`src/rtl/rr_arb_mux.sv`:
```
// N-to-1 registered multiplexer with valid/ready handshakes and a built-in
// round-robin (ARB_MODE=0) or fixed-priority (ARB_MODE=1) arbiter.
module rr_arb_mux #(
   parameter int NUM_IN     = 4,
   parameter int DATA_WIDTH = 32,
   parameter int SEL_WIDTH  = (NUM_IN > 1) ? $clog2(NUM_IN) : 1,
   parameter int ARB_MODE   = 0
) (
   input  logic                         clk,
   input  logic                         rst_n,
   input  logic [NUM_IN-1:0]            in_valid,
   input  logic [NUM_IN*DATA_WIDTH-1:0] in_data,
   output logic [NUM_IN-1:0]            in_ready,
   output logic                         out_valid,
   output logic [DATA_WIDTH-1:0]        out_data,
   output logic [SEL_WIDTH-1:0]         out_sel,
   input  logic                         out_ready
);

   logic                  load_en;
   logic [SEL_WIDTH-1:0]  ptr;
   logic [SEL_WIDTH-1:0]  win_idx;
   logic                  win_found;
   logic [DATA_WIDTH-1:0] win_data;

   assign load_en = !out_valid || out_ready;

   // Loops run from the least preferred candidate to the most preferred so the
   // last matching write is the winner; the round-robin wrap is a subtract, not a mask.
   always_comb begin
      int cand;
      win_idx   = '0;
      win_found = 1'b0;
      cand      = 0;
      if (ARB_MODE == 1) begin
         for (int i = NUM_IN - 1; i >= 0; i--) begin
            if (in_valid[i]) begin
               win_idx   = SEL_WIDTH'(i);
               win_found = 1'b1;
            end
         end
      end else begin
         for (int off = NUM_IN; off >= 1; off--) begin
            cand = int'(ptr) + off;
            if (cand >= NUM_IN) begin
               cand = cand - NUM_IN;
            end
            if (in_valid[cand]) begin
               win_idx   = SEL_WIDTH'(cand);
               win_found = 1'b1;
            end
         end
      end
   end

   always_comb begin
      in_ready = '0;
      win_data = '0;
      for (int i = 0; i < NUM_IN; i++) begin
         if (win_idx == SEL_WIDTH'(i)) begin
            win_data    = in_data[i*DATA_WIDTH +: DATA_WIDTH];
            in_ready[i] = load_en && win_found;
         end
      end
   end

   // Pointer starts at NUM_IN-1 so channel 0 is preferred on the first grant.
   always_ff @(posedge clk or negedge rst_n) begin
      if (!rst_n) begin
         out_valid <= 1'b0;
         out_data  <= '0;
         out_sel   <= '0;
         ptr       <= SEL_WIDTH'(NUM_IN - 1);
      end else if (load_en) begin
         if (win_found) begin
            out_valid <= 1'b1;
            out_data  <= win_data;
            out_sel   <= win_idx;
            ptr       <= win_idx;
         end else begin
            out_valid <= 1'b0;
         end
      end
   end

endmodule
```
`config.mk`:
```
export PLATFORM = ihp-sg13g2
export DESIGN_NAME = rr_arb_mux
export DESIGN_NICKNAME = d
export VERILOG_FILES = /design/src/rtl/rr_arb_mux.sv
export SDC_FILE = /design/constraint.sdc
export NUM_CORES = 1
export LEC_CHECK = 0
export ABC_AREA = 1
export BUFFER_PORTS_ARGS = -buffer_cell sg13g2_buf_2
export CAP_MARGIN = 40
export CORE_ASPECT_RATIO = 1.5
export CORE_MARGIN = 24
export CORE_UTILIZATION = 45
export DETAILED_ROUTE_END_ITERATION = 6
export PLACE_DENSITY = 0.82
export SYNTH_ARGS = -nofsm -noshare
export SYNTH_HDL_FRONTEND = slang
export SYNTH_SLANG_ARGS = --single-unit
```
`constraint.sdc`:
```
create_clock -name clk -period 3.9 [get_ports clk]
set_input_delay 0.39 -clock clk [delete_from_list [all_inputs] [get_ports clk]]
set_output_delay 0.39 -clock clk [all_outputs]
set_load 0.1 [all_outputs]
```
==> metrics, run 1 <==
antenna violations before repair=0; count of final hold-check violations=0; Tightest Pin Transition=0.279 ns; largest net degree at the start of global routing=9; startpoint types=register; Yosys top cell by area=dfrbpq_1; Synth Instances=389; Slowest-stage cell, CP=buf_2; Largest stage delay, worst path=0.23 ns; dpl hpwl=14.0 mm; Area contributors post-synth=dfrbpq_1, nand3_1, nor2b_1; H-Tree Level Count=3; hold_buf cts=0; global-route wire length before repair=23.7 mm; #FFs+latches synth=37; RSZ-0062 raised after global routing=false; Worst Path Arrival=1.92 ns; WS Path Type=register to output pin; top cell type's share of synthesized area=37.0%; R2R depth=14; die width=133 um; Hold Path Class=register to register; Setup TNS Final=0 ns; status=complete, no violations; TritonCTS Buffers=9; Setup crit end kind=output pin; core area=10600 um2; Placer Congestion=0.587; DRC=0; Metal4 Wirelength=1.16 mm; routed wire length=16.5 mm; worst endpoint required time=3.51 ns; Max Buffers Root-to-Sink=2; mapped cell area=4900 um2; Crit path buffers/inverters=6; Avg Cell Area, Syn=12.6 um2; commonest cells in the netlist=nand3_1, nor2b_1, nand2_1; die height=176 um; die area=23400 um2; Setup crit end=in_ready[2]; post-DR wirelength/cell=28.0 um; Syn. warnings=1; DRT Pass-1 Iters=4; number of global-route vias before repair=3264; area grow syn2layout=35.8%; count of final max-slew check failures=0; Worst path depth=15; CTS tree=built; Metal2 wire length=9.24 mm; Mapped Nets=524; Setup Skew=0.00696 ns; initial core utilization=46.2%; Max-Cap Viols=0; post-synth cell types=22; number of setup violations in the final report=0; vias per cell=5.69; Max-slew headroom=88.9%; worst path cell trace=buf_1 -> inv_4 -> nand2_1 -> nand2_1 -> inv_1 -> nor2_1 -> nor2b_2 -> nand2_2 -> nand2_1 -> nand2_2 -> buf_1 -> nor2_1 -> inv_1 -> nor2_1 -> buf_2; flop-to-flop setup slack=1.86 ns; cell with the most instances after synthesis=nand3_1; clock latency on the worst-skew pair=0.22 ns; CTS sink count=37; ys flop type=dfrbpq_1; Worst-path clk slew=0.04 ns; initial DRC count=274; Clock Tree Root=buf_4; post-layout min period=2.31 ns; GRT Residual Overflow=0; # port buffers=173; # diodes=0; sequential share of the synthesized area=37.0%; R2R Path End=out_data[9]; vias post-DR=3348; r2r startpoint=ptr[0]; nets=722; family with the most delay on the worst path=buffers and inverters; Final period util=59.1%; max-fanout violation count=0; Tapcell Cnt=0; Crit Path Max Fanout=8; IO Pins=174; Core Rows=33; postcts setup bufs=0; Routed Metal3 length=6.08 mm; maximum clock frequency=0.434 GHz; critical path startpoint=ptr[0]; Total GRT Usage=9.43%; Post-CTS Resized=0; remaining antenna violation count=0; share of layout cells above drive strength 1=32.5%
-- worst min-delay path by stage --
stage               cells after the start         end  slack (ns)  startpoint
finish                                  2  out_sel[1]        0.30  out_sel[1]
global route                            2  out_sel[1]        0.33  out_sel[1]
detailed placement                      2  out_sel[1]        0.29  out_sel[1]
floorplan                               2      ptr[1]        0.33      ptr[1]
global placement                        2  out_sel[1]        0.28  out_sel[1]
CTS                                     2  out_sel[1]        0.30  out_sel[1]
-- registers in the layout, summed over array words and instances (netlist names) --
name,flops
ptr,2
out_data,32
out_valid,1
out_sel,2
-- through the flow --
stage / cells / hold WS (ns) / cell area, um2 / setup slack (ns) / util [%]
6_report: 588 / 0.296 / 6660 / 1.59 / 62.8
5_1_grt: 588 / 0.326 / 6660 / 1.37 / 62.8
4_1_cts: 588 / 0.300 / 6660 / 1.59 / 62.8
3_5_place_dp: 576 / 0.288 / 6510 / 1.82 / 61.4
3_3_place_gp: 576 / 0.278 / 6510 / 1.90 / 61.4
2_1_floorplan: 389 / 0.327 / 4900 / 1.53 / -
-- layer usage --
metal,track usage [%],part of all wire [%],vias to the layer above
Metal5,0,0,-
Metal3,12.3,37,133
Metal1,-,-,1710
Metal2,26.8,56,1505
Metal4,0.412,7.0,0
-- layout make-up --
| type | instances | area, um2 |
|---|---|---|
| sequential | 37 | 1810 |
| timing repair buffer | 216 | 1880 |
| inverter | 9 | 54.4 |
| fill | 623 | 3940 |
| clock buffer | 9 | 131 |
| multi-input combinational | 314 | 2760 |
| clock inverter | 3 | 16.3 |
-- worst min-delay path, cell delays in order, from the launching register on --
cell	delay (ns)
dfrbpq_1	0.18
inv_1	0.03
a21oi_1	0.05
-- cells by family after synthesis --
| group | share of synthesized area, % |
|---|---|
| AND/OR/NAND/NOR | 48.7 |
| flip-flops | 37.0 |
| AO/OA/AOI/OAI | 7.03 |
| buffers and inverters | 6.66 |
| XOR/XNOR | 0.592 |
-- placed cells by master, fill, tap and decap left out --
cell type  synthesis  routed
a21oi_1           36      36
buf_1             14      43
buf_2             12     173
buf_4              1       9
dfrbpq_1          37      37
inv_1              8      11
inv_4              1       1
nand2_1           48      48
nand2_2            3       3
nand2b_1          35      35
nand3_1           98      98
nand4_1            1       1
nor2_1            16      16
nor2_2             4       4
nor2b_1           64      64
nor2b_2            1       1
nor3_1             3       3
o21ai_1            2       2
or2_1              1       1
xnor2_1            1       1
xor2_1             1       1
Power of run 1 is left out: the tool's default activity adds up to more than one toggle a clock period on the data nets, which glitch-free logic cannot reach.
==> inputs of run 2 (changes only) <==
--- a/config.mk
+++ b/config.mk
@@ -5,7 +5,7 @@
 export SDC_FILE = /design/constraint.sdc
 export NUM_CORES = 1
 export LEC_CHECK = 0
-export ABC_AREA = 1
+export ABC_AREA = 0
 export BUFFER_PORTS_ARGS = -buffer_cell sg13g2_buf_2
 export CAP_MARGIN = 40
 export CORE_ASPECT_RATIO = 1.5
==> constraint.sdc (replaced) <==
create_clock -name clk -period 2.4 [get_ports clk]
set_input_delay 0.24 -clock clk [delete_from_list [all_inputs] [get_ports clk]]
set_output_delay 0.24 -clock clk [all_outputs]
set_load 0.1 [all_outputs]
==> run 2 against run 1 <==
Against the previous run:
- count of clock-buffer cells in the layout is the same
- utilization grew 0.17 points
- die area shrank 1.4%
- flip-flop and latch count is the same
- wire length shrank 13%
- final cell count shrank 19%
- critical path depth shrank 9
- global-route usage shrank 1.1 points
- critical endpoint is now in_ready[0]
- highest routed layer unchanged
==> metrics, run 2 <==
CTS sink count=37; IO Pins=174; Setup crit end kind=output pin; Clock Tree Root=buf_4; Max-slew headroom=85.3%; H-Tree Level Count=3; # diodes=0; leakage power=279 nW; Largest regs=out_data: 32 flops, out_sel: 2 flops, ptr: 2 flops; pre-CTS setup slack=0.680 ns; Max-Cap Viols=0; Worst Path Arrival=1.48 ns; count of final max-slew check failures=0; Largest stage delay, worst path=0.30 ns; Tapcell Cnt=0; commonest cells in the netlist=nor2_1, mux2_1, dfrbpq_1; Tightest Pin Transition=0.368 ns; clock latency on the worst-skew pair=0.22 ns; count of final hold-check violations=0; nets=609; dpl hpwl=12.5 mm; commonest non-fill, non-tap cell in the layout=buf_2; Setup TNS Final=0 ns; #FFs+latches synth=37; post-layout min period=1.72 ns; number of setup violations in the final report=0; die width=132 um; Multi-input gate area=2540 um2; die area=23100 um2; antenna violations before repair=0; most frequent cells in the layout=buf_2, nor2_1, mux2_1, dfrbpq_1, nor2b_1; ys flop type=dfrbpq_1; GRT Residual Overflow=0; flip-flop count of the largest register after layout=32; postcts setup bufs=0; maximum clock frequency=0.582 GHz; startpoint types=register; global-route wire length before repair=20.6 mm; top cell type's share of synthesized area=37.8%; number of global-route vias before repair=2820; post-DR wirelength/cell=30.1 um; max-fanout violation count=0; share of layout cells above drive strength 1=44.6%; hold_buf cts=0; Worst-path clk slew=0.04 ns; fill count=543; fin util=63.0%; Core Rows=32; largest register by flop count=out_data; R2R depth=8; Post-CTS Resized=0; worst path cell trace=nand2b_1 -> a21o_1 -> a221oi_1 -> buf_1 -> and2_1 -> buf_16; largest net degree at the start of global routing=9; Syn. warnings=1; worst vdd ir=3.31 mV; Routed Metal3 length=5.45 mm; post-synth cell types=23; Setup WS post-layout=0.683 ns; Yosys top cell by area=dfrbpq_1; Synth Instances=279; Mapped Nets=414; Avg Cell Area, Syn=17.2 um2; status=complete, no violations; worst endpoint required time=2.16 ns; initial core utilization=47.2%; CTS tree=built; sequential share of the synthesized area=37.8%; cell with the most instances after synthesis=nor2_1; core area=10200 um2; Metal4 Wirelength=304 um; Crit Path Max Fanout=8; area grow syn2layout=33.4%; Setup Skew=0.00505 ns; Area contributors post-synth=dfrbpq_1, mux2_1, nor2_1; remaining antenna violation count=0; Slowest-stage cell, CP=a221oi_1; initial DRC count=175; DRC=0; Final period util=71.5%; Hold Path Class=primary input to register; die height=174 um; DRT Pass-1 Iters=4; Placer Congestion=0.594; FF+latch area=1810 um2; hold path cells=3; routed wire length=14.3 mm; RSZ-0062 raised after global routing=false; WS Path Type=register to output pin; Top Layer Used=Metal4; Total GRT Usage=8.31%; vias post-DR=2638; Metal2 wire length=8.56 mm; TritonCTS Buffers=9; Power Density=400 nW/um2; # port buffers=173; Max Buffers Root-to-Sink=2; vias per cell=5.55; mapped cell area=4800 um2
run 2: cell types whose count changed after synthesis, sizes merged, moves of 33 or more:
| cell | change |
|---|---|
| a21oi | -33 |
| mux2 | +55 |
| nand2 | -41 |
| nand2b | -33 |
| nand3 | -98 |
| nor2b | -36 |
run 2: path summary, 6_finish.rpt:
check	slack [ns]	startpoint	end
setup / recovery	0.68	ptr[1]	in_ready[0]
hold / removal	0.23	out_ready	out_valid
setup reg to reg	0.71	ptr[1]	out_data[21]
hold reg to reg	0.30	out_data[27]	out_data[27]
max in group asynchronous	1.59	rst_n	out_data[10]
min in group asynchronous	0.26	rst_n	out_data[16]
run 2: final cells by class:
type	instances	area share, %
Inverter	13	1.11
Multi-Input combinational cell	210	39.7
Timing Repair Buffer	203	28.6
Clock inverter	3	0.255
Sequential cell	37	28.3
Clock buffer	9	2.04
run 2: kinds of logic (layout without fill, tap and decap cells):
kind of cell	count (synthesis)	count (layout)	share of synthesized area (%)
buffers and inverters	32	228	9.23
AO/OA/AOI/OAI	31	31	7.41
flip-flops	37	37	37.8
multiplexers	56	56	22.0
AND/OR/NAND/NOR	123	123	23.6
run 2: critical path: cells and delay by family (launching register included):
kind	cells	cell delay (ns)
compound gates	2	0.42
buf+inv	2	0.31
flops	1	0.24
simple gates	2	0.27
run 2: stage by stage:
step                      instance area (um2)  total power, W  std cells  hold slack (ns)
after floorplan                          4800         0.00205        279            0.313
after global placement                   6250         0.00226        463            0.286
after detailed placement                 6250         0.00228        463            0.287
after CTS                                6400         0.00257        475            0.228
after global routing                     6400         0.00266        475            0.218
final                                    6400         0.00256        475            0.229
run 2: routing by layer:
metal   track usage, %  up-vias
Metal2            23.5     1193
Metal4               0        0
Metal3            11.1       68
Metal1               -     1377
Metal5               0        -
run 2: power by group:
group | total [W] | internal (W) | switching (W)
Sequential | 0.00106 | 0.00101 | 0.0000530
Combinational | 0.00121 | 0.000398 | 0.000815
Clock | 0.000286 | 0.000141 | 0.000144
Total | 0.00256 | 0.00155 | 0.00101
Note: power is estimated with default switching activity, not from simulation.
==> inputs of run 3 (changes only) <==
==> constraint.sdc (replaced) <==
create_clock -name clk -period 1.6 [get_ports clk]
set_input_delay 0.16 -clock clk [delete_from_list [all_inputs] [get_ports clk]]
set_output_delay 0.16 -clock clk [all_outputs]
set_load 0.1 [all_outputs]
==> run 3 against run 2 <==
Against the previous run:
- hold slack got worse by 0.069 ns
- via count rose by 1.5%
- cell area rose by 4.0%
==> metrics, run 3 (synthesis results as in run 2) <==
# diodes=0; status=complete, no violations; die height=174 um; Setup crit end kind=output pin; GRT Residual Overflow=0; Hold Path Class=primary input to asynchronous set/reset pin; maximum clock frequency=0.662 GHz; fill count=510; CTS tree=built; Setup Skew=0.00421 ns; Power, Total=0.00394 W; TritonCTS Buffers=9; vias post-DR=2677; clock latency on the worst-skew pair=0.22 ns; remaining antenna violation count=0; share of layout cells above drive strength 1=47.0%; global-route wire length before repair=20.8 mm; DRC=0; Min Hold Slack=0.160 ns; Setup TNS Final=0 ns; Worst Path Arrival=1.35 ns; startpoint types=register; WS Path Type=register to output pin; die width=132 um; Clock Tree Root=buf_4; worst vdd ir=5.81 mV; Final period util=94.4%; count of final max-slew check failures=0; area grow syn2layout=38.8%; flip-flop count of the largest register after layout=32; dpl cell area=6420 um2; most frequent cells in the layout=buf_2, nor2_1, mux2_1, dfrbpq_1, nor2b_1; dpl hpwl=12.5 mm; # port buffers=173; largest register by flop count=out_data; vias per cell=5.54; initial DRC count=145; largest net degree at the start of global routing=9; Largest regs=out_data: 32 flops, out_sel: 2 flops, ptr: 2 flops; routed wire length=14.4 mm; DRT Pass-1 Iters=4; Max Buffers Root-to-Sink=2; FF+latch area=1810 um2; initial core utilization=47.2%; Power Density=592 nW/um2; H-Tree Level Count=3; post-DR wirelength/cell=29.9 um; antenna violations before repair=0; Tapcell Cnt=0; Crit Path Max Fanout=7; fin util=65.5%; cell area after layout=6660 um2; leakage power=274 nW; Worst-path clk slew=0.04 ns; max-fanout violation count=0; IO Pins=174; hold_buf cts=0; Max-slew headroom=87.3%; Tightest Pin Transition=0.319 ns; core area=10200 um2; count of final hold-check violations=0; Placer Congestion=0.587; nets=617; post-layout min period=1.51 ns; die area=23100 um2; Core Rows=32; Max-Cap Viols=0; CTS sink count=37; Multi-input gate area=2550 um2; commonest non-fill, non-tap cell in the layout=buf_2; Total GRT Usage=8.40%; number of global-route vias before repair=2852; number of setup violations in the final report=0; worst endpoint required time=1.44 ns
-- run 3: layout make-up --
type | instances | share of cell area (%)
clock buffers | 9 | 1.96
clock inverters | 3 | 0.245
inverters | 13 | 1.09
multi-input cells | 210 | 38.3
flip-flops and latches | 37 | 27.3
repair buffers | 211 | 31.2
-- run 3: critical path, cell delays in order (launching register included) --
cell      delay, ns
dfrbpq_2       0.21
nand2b_1       0.11
a21o_1         0.12
a221oi_1       0.20
buf_4          0.16
buf_8          0.08
inv_2          0.03
nor2_2         0.10
buf_16         0.12
-- run 3: final timing paths --
kind                        startpoint      endpoint  slack (ns)  cells past startpoint
min                              rst_n  out_data[23]        0.16                      1
min in group clk             out_ready     out_valid        0.17                      3
max                             ptr[1]   in_ready[2]        0.09                      8
max in group asynchronous        rst_n  out_data[22]        1.06                      3
max reg2reg                     ptr[1]   out_data[3]        0.11                     10
min reg2reg                out_data[5]   out_data[5]        0.30                      2
-- run 3: stage by stage --
step,setup WS (ns),std cells
2_1_floorplan,0.0696,279
5_1_grt,-0.0344,483
4_1_cts,0.00944,481
3_5_place_dp,0.00856,466
6_report,0.0902,483
3_3_place_gp,0.0743,466
-- run 3: timing repair --
action                     in CTS  in global routing
setup buffers                   3                  2
resized for setup               4                  7
setup endpoints to repair       5                 15
gates cloned                    0                  0
pin swaps                       1                  3
-- run 3: per-layer routing --
metal   global-route usage, %  vias to the layer above  wire length, um
Metal4                 0.0984                        0              460
Metal1                      -                     1398                -
Metal3                   11.8                       89             5620
Metal5                      0                        -                0
Metal2                   23.0                     1190             8370
-- run 3: report_power, final --
group          internal (W)  switching (W)
sequential          0.00152      0.0000786
combinational      0.000685        0.00124
clock              0.000212       0.000215
